**config.mk**
```make
export PLATFORM = ihp-sg13g2
export DESIGN_NAME = pipe_hazard_dbg_ctrl_flat
export DESIGN_NICKNAME = d
export VERILOG_FILES = /design/src/rtl/pipe_hazard_dbg_ctrl_if.sv /design/src/rtl/pipe_hazard_dbg_ctrl.sv /design/src/flat_wrapper.sv
export SDC_FILE = /design/constraint.sdc
export NUM_CORES = 1
export LEC_CHECK = 0
export ABC_AREA = 1
export BUFFER_PORTS_ARGS = -buffer_cell sg13g2_buf_4
export CAP_MARGIN = 20
export CORE_AREA = 20 20 83 86
export DETAILED_ROUTE_END_ITERATION = 10
export DIE_AREA = 0 0 103 106
export PLACE_DENSITY = 0.4
export SETUP_SLACK_MARGIN = 0.2
export SKIP_LAST_GASP = 1
export SYNTH_ARGS = -nofsm -noshare
export SYNTH_HDL_FRONTEND = slang
export SYNTH_SLANG_ARGS = --single-unit
```
**constraint.sdc**
```tcl
create_clock -name clk -period 0.95 [get_ports clk]
set_input_delay 0.2375 -clock clk [delete_from_list [all_inputs] [get_ports clk]]
set_output_delay 0.2375 -clock clk [all_outputs]
set_load 0.01 [all_outputs]
```
**src/rtl/pipe_hazard_dbg_ctrl_if.sv**
```systemverilog
// Bundle between the pipeline sequencing controller and its neighbours.
// The debug module and hazard detectors use the master side; the controller uses the slave side.
interface pipe_hazard_dbg_ctrl_if;
  logic       halt_req;
  logic       resume_req;
  logic       step_en;
  logic       load_use_hz;
  logic       branch_taken;
  logic       mem_busy;
  logic       stall_if;
  logic       stall_id;
  logic       stall_ex;
  logic       stall_mem;
  logic       flush_id;
  logic       flush_ex;
  logic       halted;
  logic       resume_ack;
  logic [1:0] dbg_state;

  modport master (
    output halt_req, resume_req, step_en, load_use_hz, branch_taken, mem_busy,
    input  stall_if, stall_id, stall_ex, stall_mem, flush_id, flush_ex,
           halted, resume_ack, dbg_state
  );

  modport slave (
    input  halt_req, resume_req, step_en, load_use_hz, branch_taken, mem_busy,
    output stall_if, stall_id, stall_ex, stall_mem, flush_id, flush_ex,
           halted, resume_ack, dbg_state
  );
endinterface

```
**src/rtl/pipe_hazard_dbg_ctrl.sv**
```systemverilog
// Five-stage pipeline stall/flush controller with debug halt, drain, resume and single step.
// Define DBG_STEP_EN to build the single-step (STEP) state; otherwise resume always returns to RUN.
module pipe_hazard_dbg_ctrl #(
  parameter int DRAIN_CYCLES = 4
) (
  input logic                   clk,
  input logic                   reset,
  pipe_hazard_dbg_ctrl_if.slave bus
);

  localparam int CW = $clog2(DRAIN_CYCLES + 1);

  typedef enum logic [1:0] {
    RUN    = 2'd0,
    DRAIN  = 2'd1,
    HALTED = 2'd2,
    STEP   = 2'd3
  } state_e;

  state_e        state_q, state_d;
  logic [CW-1:0] cnt_q, cnt_d;
  logic          ack_q, ack_d;

  logic stall_if, stall_id, stall_ex, stall_mem;
  logic flush_id, flush_ex;

  // NOTE: non-blocking assignments for all state so every flop samples pre-edge values.
  always_ff @(posedge clk or posedge reset) begin
    if (reset) begin
      state_q <= RUN;
      cnt_q   <= '0;
      ack_q   <= 1'b0;
    end else begin
      state_q <= state_d;
      cnt_q   <= cnt_d;
      ack_q   <= ack_d;
    end
  end

  always_comb begin
    // NOTE: every output gets a default first, so no path through the case can infer a latch.
    state_d   = state_q;
    cnt_d     = cnt_q;
    ack_d     = 1'b0;
    stall_if  = 1'b0;
    stall_id  = 1'b0;
    stall_ex  = 1'b0;
    stall_mem = 1'b0;
    flush_id  = 1'b0;
    flush_ex  = 1'b0;

    case (state_q)
      RUN: begin
        if (bus.mem_busy) begin
          {stall_if, stall_id, stall_ex, stall_mem} = 4'b1111;
        end else if (bus.branch_taken) begin
          flush_id = 1'b1;
          flush_ex = 1'b1;
        end else if (bus.load_use_hz) begin
          stall_if = 1'b1;
          stall_id = 1'b1;
          flush_ex = 1'b1;
        end
        if (bus.halt_req) begin
          state_d = DRAIN;
          cnt_d   = CW'(DRAIN_CYCLES);
        end
      end

      DRAIN: begin
        // Fetch frozen, bubbles fed into ID; a load-use hazard cannot exist behind a bubble.
        stall_if = 1'b1;
        flush_id = 1'b1;
        flush_ex = bus.branch_taken;
        if (bus.mem_busy) begin
          {stall_if, stall_id, stall_ex, stall_mem} = 4'b1111;
        end else begin
          cnt_d = cnt_q - CW'(1);
          if (cnt_q == CW'(1)) state_d = HALTED;
        end
      end

      HALTED: begin
        {stall_if, stall_id, stall_ex, stall_mem} = 4'b1111;
        if (bus.resume_req) begin
          ack_d = 1'b1;
`ifdef DBG_STEP_EN
          state_d = bus.step_en ? STEP : RUN;
`else
          state_d = RUN;
`endif
        end
      end

`ifdef DBG_STEP_EN
      STEP: begin
        // One fetch cycle, then drain again regardless of halt_req.
        if (bus.mem_busy) begin
          {stall_if, stall_id, stall_ex, stall_mem} = 4'b1111;
        end else begin
          state_d = DRAIN;
          cnt_d   = CW'(DRAIN_CYCLES);
        end
      end
`endif

      default: state_d = RUN;
    endcase
  end

`ifndef DBG_STEP_EN
  logic unused_step_en;
  assign unused_step_en = bus.step_en;
`endif

  assign bus.stall_if   = stall_if;
  assign bus.stall_id   = stall_id;
  assign bus.stall_ex   = stall_ex;
  assign bus.stall_mem  = stall_mem;
  assign bus.flush_id   = flush_id;
  assign bus.flush_ex   = flush_ex;
  assign bus.halted     = (state_q == HALTED);
  assign bus.resume_ack = ack_q;
  assign bus.dbg_state  = state_q;

endmodule

```
**src/flat_wrapper.sv**
```systemverilog
// flat-port wrapper written by rule: the top's interface ports become plain ports
module pipe_hazard_dbg_ctrl_flat 
#(
  parameter int DRAIN_CYCLES = 4
)
  (clk, reset, bus_halt_req, bus_resume_req, bus_step_en, bus_load_use_hz, bus_branch_taken, bus_mem_busy, bus_stall_if, bus_stall_id, bus_stall_ex, bus_stall_mem, bus_flush_id, bus_flush_ex, bus_halted, bus_resume_ack, bus_dbg_state);
  pipe_hazard_dbg_ctrl_if bus_i ();
  input logic clk;
  input logic reset;
  input wire logic [$bits(bus_i.halt_req)-1:0] bus_halt_req;
  input wire logic [$bits(bus_i.resume_req)-1:0] bus_resume_req;
  input wire logic [$bits(bus_i.step_en)-1:0] bus_step_en;
  input wire logic [$bits(bus_i.load_use_hz)-1:0] bus_load_use_hz;
  input wire logic [$bits(bus_i.branch_taken)-1:0] bus_branch_taken;
  input wire logic [$bits(bus_i.mem_busy)-1:0] bus_mem_busy;
  output wire logic [$bits(bus_i.stall_if)-1:0] bus_stall_if;
  output wire logic [$bits(bus_i.stall_id)-1:0] bus_stall_id;
  output wire logic [$bits(bus_i.stall_ex)-1:0] bus_stall_ex;
  output wire logic [$bits(bus_i.stall_mem)-1:0] bus_stall_mem;
  output wire logic [$bits(bus_i.flush_id)-1:0] bus_flush_id;
  output wire logic [$bits(bus_i.flush_ex)-1:0] bus_flush_ex;
  output wire logic [$bits(bus_i.halted)-1:0] bus_halted;
  output wire logic [$bits(bus_i.resume_ack)-1:0] bus_resume_ack;
  output wire logic [$bits(bus_i.dbg_state)-1:0] bus_dbg_state;
  assign bus_i.halt_req = bus_halt_req;
  assign bus_i.resume_req = bus_resume_req;
  assign bus_i.step_en = bus_step_en;
  assign bus_i.load_use_hz = bus_load_use_hz;
  assign bus_i.branch_taken = bus_branch_taken;
  assign bus_i.mem_busy = bus_mem_busy;
  assign bus_stall_if = bus_i.stall_if;
  assign bus_stall_id = bus_i.stall_id;
  assign bus_stall_ex = bus_i.stall_ex;
  assign bus_stall_mem = bus_i.stall_mem;
  assign bus_flush_id = bus_i.flush_id;
  assign bus_flush_ex = bus_i.flush_ex;
  assign bus_halted = bus_i.halted;
  assign bus_resume_ack = bus_i.resume_ack;
  assign bus_dbg_state = bus_i.dbg_state;
  pipe_hazard_dbg_ctrl #(.DRAIN_CYCLES(DRAIN_CYCLES)) u_core (.clk(clk), .reset(reset), .bus(bus_i));
endmodule
```
* Word level (Yosys, flattened, before mapping)
Cells that the tools add are included.
Storage, ports and cells: register bits 6
Cells by class: add/sub/neg operators 1, equal/unequal tests 7, multiplexer cells 23, reduce and logical (&&, ||, !) cells 6
Operator list (count):
- two-way mux 1 bit | 10
- two-way mux 2 bit | 4
- one-hot mux 1 bit (2 select lines) | 4
- two-way mux 3 bit | 2
- inequality test 2 bit, second input constant | 3
- one-hot mux 2 bit (3 select lines) | 1
- one-hot mux 3 bit (2 select lines) | 1
- AND reduction 4 bit | 1
- OR reduction 2 bit | 2
- equality test 3 x 1 -> 1 bit, second input constant | 1
- one-hot mux 1 bit (3 select lines) | 1
- AND reduction 3 bit | 1
- subtractor 3 x 1 -> 3 bit, second input constant | 1
- equality test 2 x 1 -> 1 bit, second input constant | 1
- equality test 2 bit, second input constant | 1
- logical NOT 2 bit | 1
- inequality test 2 x 1 -> 1 bit, second input constant | 1
- nonzero test 2 bit | 1

* Longest topological paths before layout
Gate-level depths: netlist of the first run.
word-level depth 4, depth in mapped cells 7, gate-level depth less buffers 7

* Worst setup path before layout of the first run
OpenSTA, ideal clock, no wires.
kind reg-to-output, start reg u_core.state_q[1] (netlist: u_core.bus.dbg_state[1]), end out bus_stall_mem, data arrival time 640 ps, data required time 712 ps, setup slack 73 ps, cell stages (with the launch flop) 6, path buffers 1, cells stage by stage dfrbpq_1 > inv_4 > nor2_2 > inv_1 > nand2_1 > buf_1
RTL lines:
- start: declaration | RTL line pipe_hazard_dbg_ctrl.sv:20 | state_e state_q, state_d;
- start signal: assignment | RTL line pipe_hazard_dbg_ctrl.sv:34 | state_q <= state_d;
- equality test 2 bit
- named net bus_halted | RTL line flat_wrapper.sv:22 | output wire logic [$bits(bus_i.halted)-1:0] bus_halted;
- one-hot mux 1 bit (2 select lines) | RTL line pipe_hazard_dbg_ctrl.sv:52 | case (state_q)
- end: declaration | RTL line flat_wrapper.sv:19 | output wire logic [$bits(bus_i.stall_mem)-1:0] bus_stall_mem;
The timed path passes the listed nets, and every way through them passes these cells.

* Final worst setup path of the first run
start reg u_core.state_q[0] (netlist: u_core.bus.dbg_state[0]), end out bus_flush_ex
On the way: longest elaborated chain between the ends 2
RTL lines:
- equality test 2 x 1 -> 1 bit / logical NOT 2 bit (equally long branches) | RTL line pipe_hazard_dbg_ctrl.sv:52
- one-hot mux 1 bit (2 select lines) (*) | RTL line pipe_hazard_dbg_ctrl.sv:52
- end: declaration | RTL line flat_wrapper.sv:21 | output wire logic [$bits(bus_i.flush_ex)-1:0] bus_flush_ex;
Every way passes the cells marked *; elsewhere a longest branch is shown, timed or not.

==> flow_summary.ini, run 1 <==
[global_routing]
grt-ovfl-total = 0
grt_pass1_vias = 443
grt_pass1_wl_mm = 2.736
grt_usage_pct = 2.389
antenna_found_initial = 0
grt_max_degree = 7

[setup_path]
start_kind = flip-flop
path_buf_inv = 2
end_kind = output port
cp_max_fo = 5
crit_slowest_cell = dfrbpq_2
r2r.worst_path.cells = 8
cp.arrival_ns = 0.73
crit_path_max_incr_delay_ns = 0.21
rrSetupSlack_ns = 0.04
crit_family = flip-flops
required_ns = 0.71
path_class = reg -> out
r2r-end = u_core.bus.dbg_state[0]
cp_common_cell = o21ai_1
crit_chain = nor2_2 -> nand2_2 -> inv_2 -> o21ai_1 -> o21ai_1 -> buf_4
reg2reg_from = u_core.bus.dbg_state[0]

[sta]
tightest_slew_ns = 0.2350
whs_ns = 0.2827
drv_fanout = 0
layout_setup_ws_ns = -0.02226
fmax_mhz = 1029
slew_violations = 0
fin_crit_sh_pct = 102.3
finalHoldViolCount = 0
rsz0062_at_grt = true
final.setup.tns_ns = -0.02560
period_minus_slack_ns = 0.9723
finClkSkew_ns = 0.007892
slew_headroom_pct = 90.63
report.final.setup_viol = 2

[place]
routabilityCongestion = 0.4848
dp_hpwl_mm = 1.417
port_buffers = 16

[detailed_routing]
firstDrtPassIters = 4
routed_wl_mm = 1.738
ant_nets = 0
drt_iter0_markers = 13
avgRoutedWirePerCell_um = 18.29
vias = 419
drc = 0
vias_per_cell = 4.411

[hold_path]
min_path_cells = 3
hp-start = bus_resume_req
holdPathEnd = u_core.bus.resume_ack
min_path_type = in -> reg

[die]
rows = 16
die_h_um = 106
die_w_um = 103
taps = 0
start_util_pct = 19.23
core_um2 = 3774
die-area_um2 = 10920
ioPinCount = 18

[cts]
clock_sinks = 6
clk_latency_ns = 0.15
clockRootBuffer = buf_2
cts_tree = done
cts.clk_slew.worst_paths_ns = 0.03
clockBufferDepth = 2
cts_buffers = 3
htreeDepth = 1

[layout]
utilization_pct = 32.31
n_fill_cell = 275
final_nets = 104
multi_input_area_um2 = 361.1
drive_gt1_share_pct = 48.42
area_growth_pct = 68.00
seq_area_um2 = 297.6
antenna_cells = 0

[status]
violations = negative setup slack
outcome = complete, but fails checks

[synth]
ys_types = 15
avgSynthCellArea_um2 = 12.51
synth-seq-cells = 6
synthTopCellsByArea = dfrbpq_1 41%, nand2_1 12%, nand3_1 10%, o21ai_1 10%, inv_1 6.8%
syn_area_um2 = 725.8
yosys_warnings = 1
ys_seq_area_share_pct = 40.50
synth_top_area_cell = dfrbpq_1
synth_top_area_share_pct = 40.50
synth.net_count = 66
syn_inst = 58

[power_and_ir_drop]
powerDensity_nw_per_um2 = 1280
max-vdd-ir-drop_v = 0.005517
cellLeakagePower_uw = 0.1652

[job]
maxCapViolCount = 0
-- kinds of logic after synthesis --
group / count (synthesis) / share of synthesized area (%)
buffers and inverters: 13 / 11.75
AND/OR/NAND/NOR: 29 / 35.00
flip-flops: 6 / 40.50
AO/OA/AOI/OAI: 10 / 12.75
-- cells in the final DEF (no fill, tap or decap), types with 4 or more instances in the layout --
cell	n
buf_1	11
nor2_2	4
buf_2	9
buf_8	6
buf_4	12
dfrbpq_1	4
inv_2	4
o21ai_1	8
nand2_2	6
nand2_1	8
nand3_1	8
inv_1	6
-- worst min-delay path, delay by kind of cell --
family                 cells  cell delay [ns]
buffers and inverters      2             0.10
AND/OR/NAND/NOR            1             0.05
-- layout make-up --
cell class                      instances  share of cell area (%)
Multi-Input combinational cell         39                   29.61
Inverter                               12                   6.845
Sequential cell                         6                   24.40
Timing Repair Buffer                   34                   36.31
Clock buffer                            4                   2.827
-- repair_timing --
item,CTS,global route
hold buffers,0,0
endpoints found under the setup margin,13,14
endpoints found under the hold margin,0,0
pin swaps,6,6
setup buffers,12,1
gates resized for setup,10,8
-- power by group --
part | internal [µW] | switching [µW]
clock | 73.7 | 55.8
sequential | 481 | 60.0
combinational | 485 | 405
-- routing by layer --
layer   vias up  track usage (%)  routed length (µm)
Metal4        0                0                   0
Metal3        0            3.094                 567
Metal5        -                0                   0
Metal1      262                -                   -
Metal2      157            7.080                1171
-- how the worst max path moves through the flow --
stage | start | to | slack [ns] | cells after the start
final | u_core.bus.dbg_state[0] | bus_flush_ex | -0.02 | 6
after global routing | u_core.bus.dbg_state[0] | bus_flush_ex | -0.09 | 6
after CTS | u_core.bus.dbg_state[0] | bus_flush_ex | -0.03 | 6
after detailed placement | bus_mem_busy | bus_flush_ex | 0.02 | 7
after global placement | bus_mem_busy | bus_flush_ex | 0.01 | 7
after floorplan | u_core.bus.dbg_state[1] | bus_stall_mem | 0.16 | 5
-- flip-flops by register name, summed over array words and instances, names as in the netlist --
register / cells
u_core.cnt_q: 3
u_core.bus.dbg_state: 2
u_core.bus.resume_ack: 1
-- Yosys cell counts --
cell type / count
nand2_2: 2
nand2b_1: 1
nand3_1: 8
buf_1: 1
inv_1: 9
nor2b_2: 1
a22oi_1: 1
a21oi_1: 1
nor2_2: 4
o21ai_1: 8
nor2_1: 1
nand2_1: 12
dfrbpq_1: 6
inv_4: 2
inv_2: 1
-- stage by stage --
step	cells	cell area, µm²	total power, µW	setup WS (ns)
3_5_place_dp	78	997.9	1212	0.01970
6_report	95	1219	1561	-0.02226
5_1_grt	95	1219	1673	-0.09442
3_3_place_gp	78	997.9	1213	0.01440
4_1_cts	94	1174	1508	-0.02857
2_1_floorplan	58	738.5	904.1	0.1626
(Power assumes the default switching activity.)
==> run 2, diff against run 1 <==
GPL_TIMING_DRIVEN = 0   (was unset)
==> run 2 against run 1 <==
Compared with the run above:
- the run still ends with negative setup slack unresolved
- global-route usage fell by 0.17 points
- wire length fell by 2.1%
- via count rose by 1.9%
- first-iteration DRC count fell by 54%
- critical path depth fell by 1
- maximum frequency fell by 2.7%
- utilization rose by 0.29 points
- non-clock buffer count rose by 2
- worst hold slack improved by 0.0049 ns
- sequential share of layout area fell by 0.22 points
- critical endpoint unchanged
==> flow_summary.ini, run 2 (synthesized netlist as in run 1, its figures left out) <==
[status]
outcome = complete, but fails checks
violations = negative setup slack

[place]
routabilityCongestion = 0.4848
port_buffers = 16
dp_hpwl_mm = 1.327

[setup_path]
end_kind = output port
start_kind = flip-flop
setup.worst_path.start = u_core.bus.dbg_state[1]
reg2reg_from = u_core.bus.dbg_state[1]
path_class = reg -> out
rrSetupSlack_ns = 0.01
crit_path_max_incr_delay_ns = 0.21
crit_slowest_cell = dfrbpq_2
r2r-end = u_core.bus.dbg_state[0]
cp.arrival_ns = 0.76
crit_family = buffers and inverters
required_ns = 0.71
r2r.worst_path.cells = 9
path_buf_inv = 3
crit_chain = buf_2 -> nor2_2 -> inv_2 -> o21ai_1 -> buf_4
cp_max_fo = 4

[sta]
report.final.setup_viol = 4
slew_headroom_pct = 92.73
final.setup.tns_ns = -0.09040
fmax_mhz = 1001
drv_fanout = 0
fin_crit_sh_pct = 105.1
rsz0062_at_grt = true
slew_violations = 0
period_minus_slack_ns = 0.9989
finalHoldViolCount = 0
tightest_slew_ns = 0.1824
finClkSkew_ns = 0.001521
layout_setup_ws_ns = -0.04887

[detailed_routing]
drt_iter0_markers = 6
firstDrtPassIters = 2
routed_wl_mm = 1.701
ant_nets = 0
vias_per_cell = 4.402
vias = 427
drc = 0
avgRoutedWirePerCell_um = 17.54

[die]
rows = 16
ioPinCount = 18
die-area_um2 = 10920
start_util_pct = 19.23
die_h_um = 106
taps = 0
die_w_um = 103
core_um2 = 3774

[global_routing]
grt_usage_pct = 2.216
grt_max_degree = 7
grt-ovfl-total = 0
antenna_found_initial = 0
grt_pass1_wl_mm = 2.620
grt_pass1_vias = 441

[layout]
drive_gt1_share_pct = 49.48
final_nets = 106
antenna_cells = 0
area_growth_pct = 69.50
regMostFlops = u_core.cnt_q
final_common_cell = buf_4
most-common-layout-cells = 15 x buf_4, 11 x buf_1, 10 x buf_2
largest_reg_flops = 3

[hold_path]
min_path_cells = 3
holdPathEnd = u_core.bus.resume_ack
hp-start = bus_resume_req
min_path_type = in -> reg

[cts]
clk_latency_ns = 0.14
clock_sinks = 6
cts_tree = done
cts_buffers = 3
cts.clk_slew.worst_paths_ns = 0.04
clockBufferDepth = 2
clockRootBuffer = buf_2
htreeDepth = 1

[job]
maxCapViolCount = 0

[power_and_ir_drop]
totalPowerFinal_uw = 1624
cellLeakagePower_uw = 0.1655
powerDensity_nw_per_um2 = 1320
max-vdd-ir-drop_v = 0.004986
[run 2: cell count changes in the layout (fill, tap and decap cells not counted)]
cell and change:
buf_8 -2, a21oi_1 -1, buf_2 +1, nand2_2 -1
nand2_1 +1, inv_4 +1, a21oi_2 +1, buf_4 +3
inv_2 -1
[run 2: worst min-delay path, cell delays in order]
cell and delay (ns):
buf_4 0.06, inv_1 0.05, nor2_1 0.05
[run 2: cell type report]
type | count | area (µm²)
Fill cell | 272 | 2544
Multi-Input combinational cell | 39 | 362.9
Buffer | 1 | 9.072
Clock buffer | 4 | 34.47
Timing Repair Buffer | 35 | 439.1
Inverter | 12 | 87.09
Sequential cell | 6 | 297.6
[run 2: worst max path at each step]
stage / depth (start not counted) / end
finish: 5 / bus_flush_ex
global route: 5 / bus_flush_ex
CTS: 6 / bus_flush_ex
detailed placement: 7 / bus_flush_ex
global placement: 7 / bus_flush_ex
floorplan: 5 / bus_stall_mem
[run 2: what timing repair did]
item / CTS / global route
endpoints found under the setup margin: 12 / 14
setup buffers: 12 / 7
hold buffers: 0 / 0
pin swaps: 5 / 5
resized for setup: 6 / 11
[run 2: layer usage]
| metal | vias up | global-route usage [%] | wire, µm |
|---|---|---|---|
| Metal1 | 266 | - | - |
| Metal2 | 161 | 6.483 | 1172 |
| Metal3 | 0 | 2.930 | 529 |
| Metal4 | 0 | 0 | 0 |
| Metal5 | - | 0 | 0 |
[run 2: power by group]
group | switching, µW | total [µW] | internal [µW]
logic | 417 | 955 | 538
clock network | 55.5 | 129 | 73.7
registers | 58.4 | 539 | 481
[run 2: stage by stage]
step | util (%) | std cells | area (µm²) | hold WS (ns) | setup slack [ns]
6_report | 32.60 | 97 | 1230 | 0.2876 | -0.04887
3_3_place_gp | 25.72 | 74 | 970.7 | 0.3355 | 0.006838
4_1_cts | 29.66 | 90 | 1119 | 0.2842 | -0.05924
2_1_floorplan | - | 58 | 738.5 | 0.3022 | 0.1626
5_1_grt | 32.60 | 97 | 1230 | 0.2956 | -0.1158
3_5_place_dp | 25.72 | 74 | 970.7 | 0.3287 | -0.001274
==> run 3, diff against run 2 <==
clock period = 0.99 ns   (was 0.95 ns; I/O delays follow)
==> run 3 against run 2 <==
Compared with the run above:
- the run still ends with negative setup slack unresolved
- clock power about the same
- critical path depth grew 2
- clock skew up 0.0041 ns
- largest power group unchanged
- worst hold slack improved by 0.0078 ns
- utilization grew 0.82 points
- sequential share of layout area down 0.59 points
- highest routed layer unchanged
- total power is 4.4% lower
==> flow_summary.ini, run 3 (synthesized netlist as in run 1, its figures left out) <==
[layout]
regMostFlops = u_core.cnt_q
n_fill_cell = 267
final_cells = 99
most-common-layout-cells = 16 x buf_1, 15 x buf_4, 9 x nand2_1
finish.instance_area_um2 = 1261
antenna_cells = 0
seq_area_um2 = 297.6
final_common_cell = buf_1
multi_input_area_um2 = 366.5
area_growth_pct = 73.75
drive_gt1_share_pct = 46.46
largest_reg_flops = 3
final_nets = 108

[power_and_ir_drop]
powerDensity_nw_per_um2 = 1231
pwr-share-seq_pct = 33.6
p_clk_share_pct = 8.3
power_frac_comb_pct = 58.1
max-vdd-ir-drop_v = 0.007457
totalPowerFinal_uw = 1552
intPower_uw = 1031
netSwitchingFraction_pct = 33.53
switching_power_uw = 520.3
cellLeakagePower_uw = 0.1639

[detailed_routing]
wl_metal4_um = 0
dr_wl_metal3_um = 595
avgRoutedWirePerCell_um = 18.49
vias_per_cell = 4.545
vias = 450
ant_nets = 0
firstDrtPassIters = 3
routed_wl_mm = 1.831
drt_iter0_markers = 3
wl_metal2_mm = 1.236
maxUsedRoutingLayer = Metal3
drc = 0

[place]
dp.cells = 74
port_buffers = 16
routabilityCongestion = 0.4893
dp_hpwl_mm = 1.326
place_area_um2 = 968.9
dpl_worst_slack_ns = 0.04134

[die]
die-area_um2 = 10920
taps = 0
die_w_um = 103
die_h_um = 106
ioPinCount = 18
start_util_pct = 19.23
core_um2 = 3774
rows = 16

[setup_path]
cp.arrival_ns = 0.76
start_kind = flip-flop
cp_max_fo = 4
r2r.worst_path.cells = 11
required_ns = 0.74
end_kind = output port
path_class = reg -> out

[cts]
cts_buffers = 3
htreeDepth = 1
clk_latency_ns = 0.15
clockBufferDepth = 2
cts_tree = done
clock_sinks = 6
clockRootBuffer = buf_2
cts.clk_slew.worst_paths_ns = 0.04
cts.hold.buffers_added = 0

[sta]
fmax_mhz = 988.0
whs_ns = 0.2954
rsz0062_at_grt = true
layout_setup_ws_ns = -0.02217
drv_fanout = 0
finClkSkew_ns = 0.005596
report.final.setup_viol = 2
period_minus_slack_ns = 1.012
slew_headroom_pct = 93.16
finalHoldViolCount = 0
tightest_slew_ns = 0.1716
slew_violations = 0
fin_crit_sh_pct = 102.2

[global_routing]
grt_max_degree = 7
antenna_found_initial = 0
grt_pass1_vias = 486
grt_pass1_wl_mm = 2.908
grt-ovfl-total = 0
grt_usage_pct = 2.456

[status]
violations = negative setup slack
outcome = complete, but fails checks

[hold_path]
min_path_cells = 3
min_path_type = in -> reg

[job]
maxCapViolCount = 0
==> run 3: what timing repair did <==
| action | in CTS | in global routing |
|---|---|---|
| endpoints found under the hold margin | 0 | 0 |
| setup endpoints to repair | 9 | 15 |
| setup buffers | 18 | 3 |
| pin swaps | 7 | 6 |
| gates resized for setup | 9 | 8 |
| cloned | 0 | 0 |
==> run 3: power by group through the flow <==
stage                     Clock (µW)  Sequential (µW)  Combinational, µW
after global placement             0              545                589
after detailed placement           0              543                584
after floorplan                    0              531                331
after CTS                        130              519                815
final                            128              522                901
after global routing             148              528                993
==> run 3: final cells by class <==
cell class              instances  area share (%)
repair buffers                 37           36.69
plain buffers                   1          0.7194
multi-input cells              39           29.06
clock buffers                   4           2.734
flip-flops and latches          6           23.60
inverters                      12           7.194
==> run 3: worst max-delay path, cell delays in order, from the launching register on <==
cell and delay [ns]:
dfrbpq_2 0.23, buf_8 0.09, inv_8 0.02, nor2_2 0.06
inv_2 0.04, nand2_2 0.04, buf_2 0.08, buf_8 0.07
==> run 3: path summary, 6_finish.rpt <==
| check | from | endpoint | slack, ns |
|---|---|---|---|
| max in group asynchronous | reset | u_core.bus.resume_ack | 0.53 |
| hold / removal | bus_resume_req | u_core.bus.resume_ack | 0.30 |
| min in group asynchronous | reset | u_core.cnt_q[2] | 0.43 |
| setup / recovery | u_core.bus.dbg_state[1] | bus_stall_mem | -0.02 |
| setup reg to reg | u_core.bus.dbg_state[1] | u_core.bus.resume_ack | 0 |
| hold reg to reg | u_core.cnt_q[2] | u_core.cnt_q[2] | 0.35 |
==> run 3: stage by stage <==
step | setup TNS (ns) | utilization (%)
final | -0.02318 | 33.41
after global routing | -0.4116 | 33.41
after CTS | -0.02354 | 31.78
after detailed placement | 0 | 25.67
after global placement | 0 | 25.67
after floorplan | 0 | -
==> run 3: metal layers <==
layer / track usage [%] / up-vias
Metal5: 0 / -
Metal1: - / 269
Metal2: 6.897 / 181
Metal3: 3.456 / 0
Metal4: 0 / 0
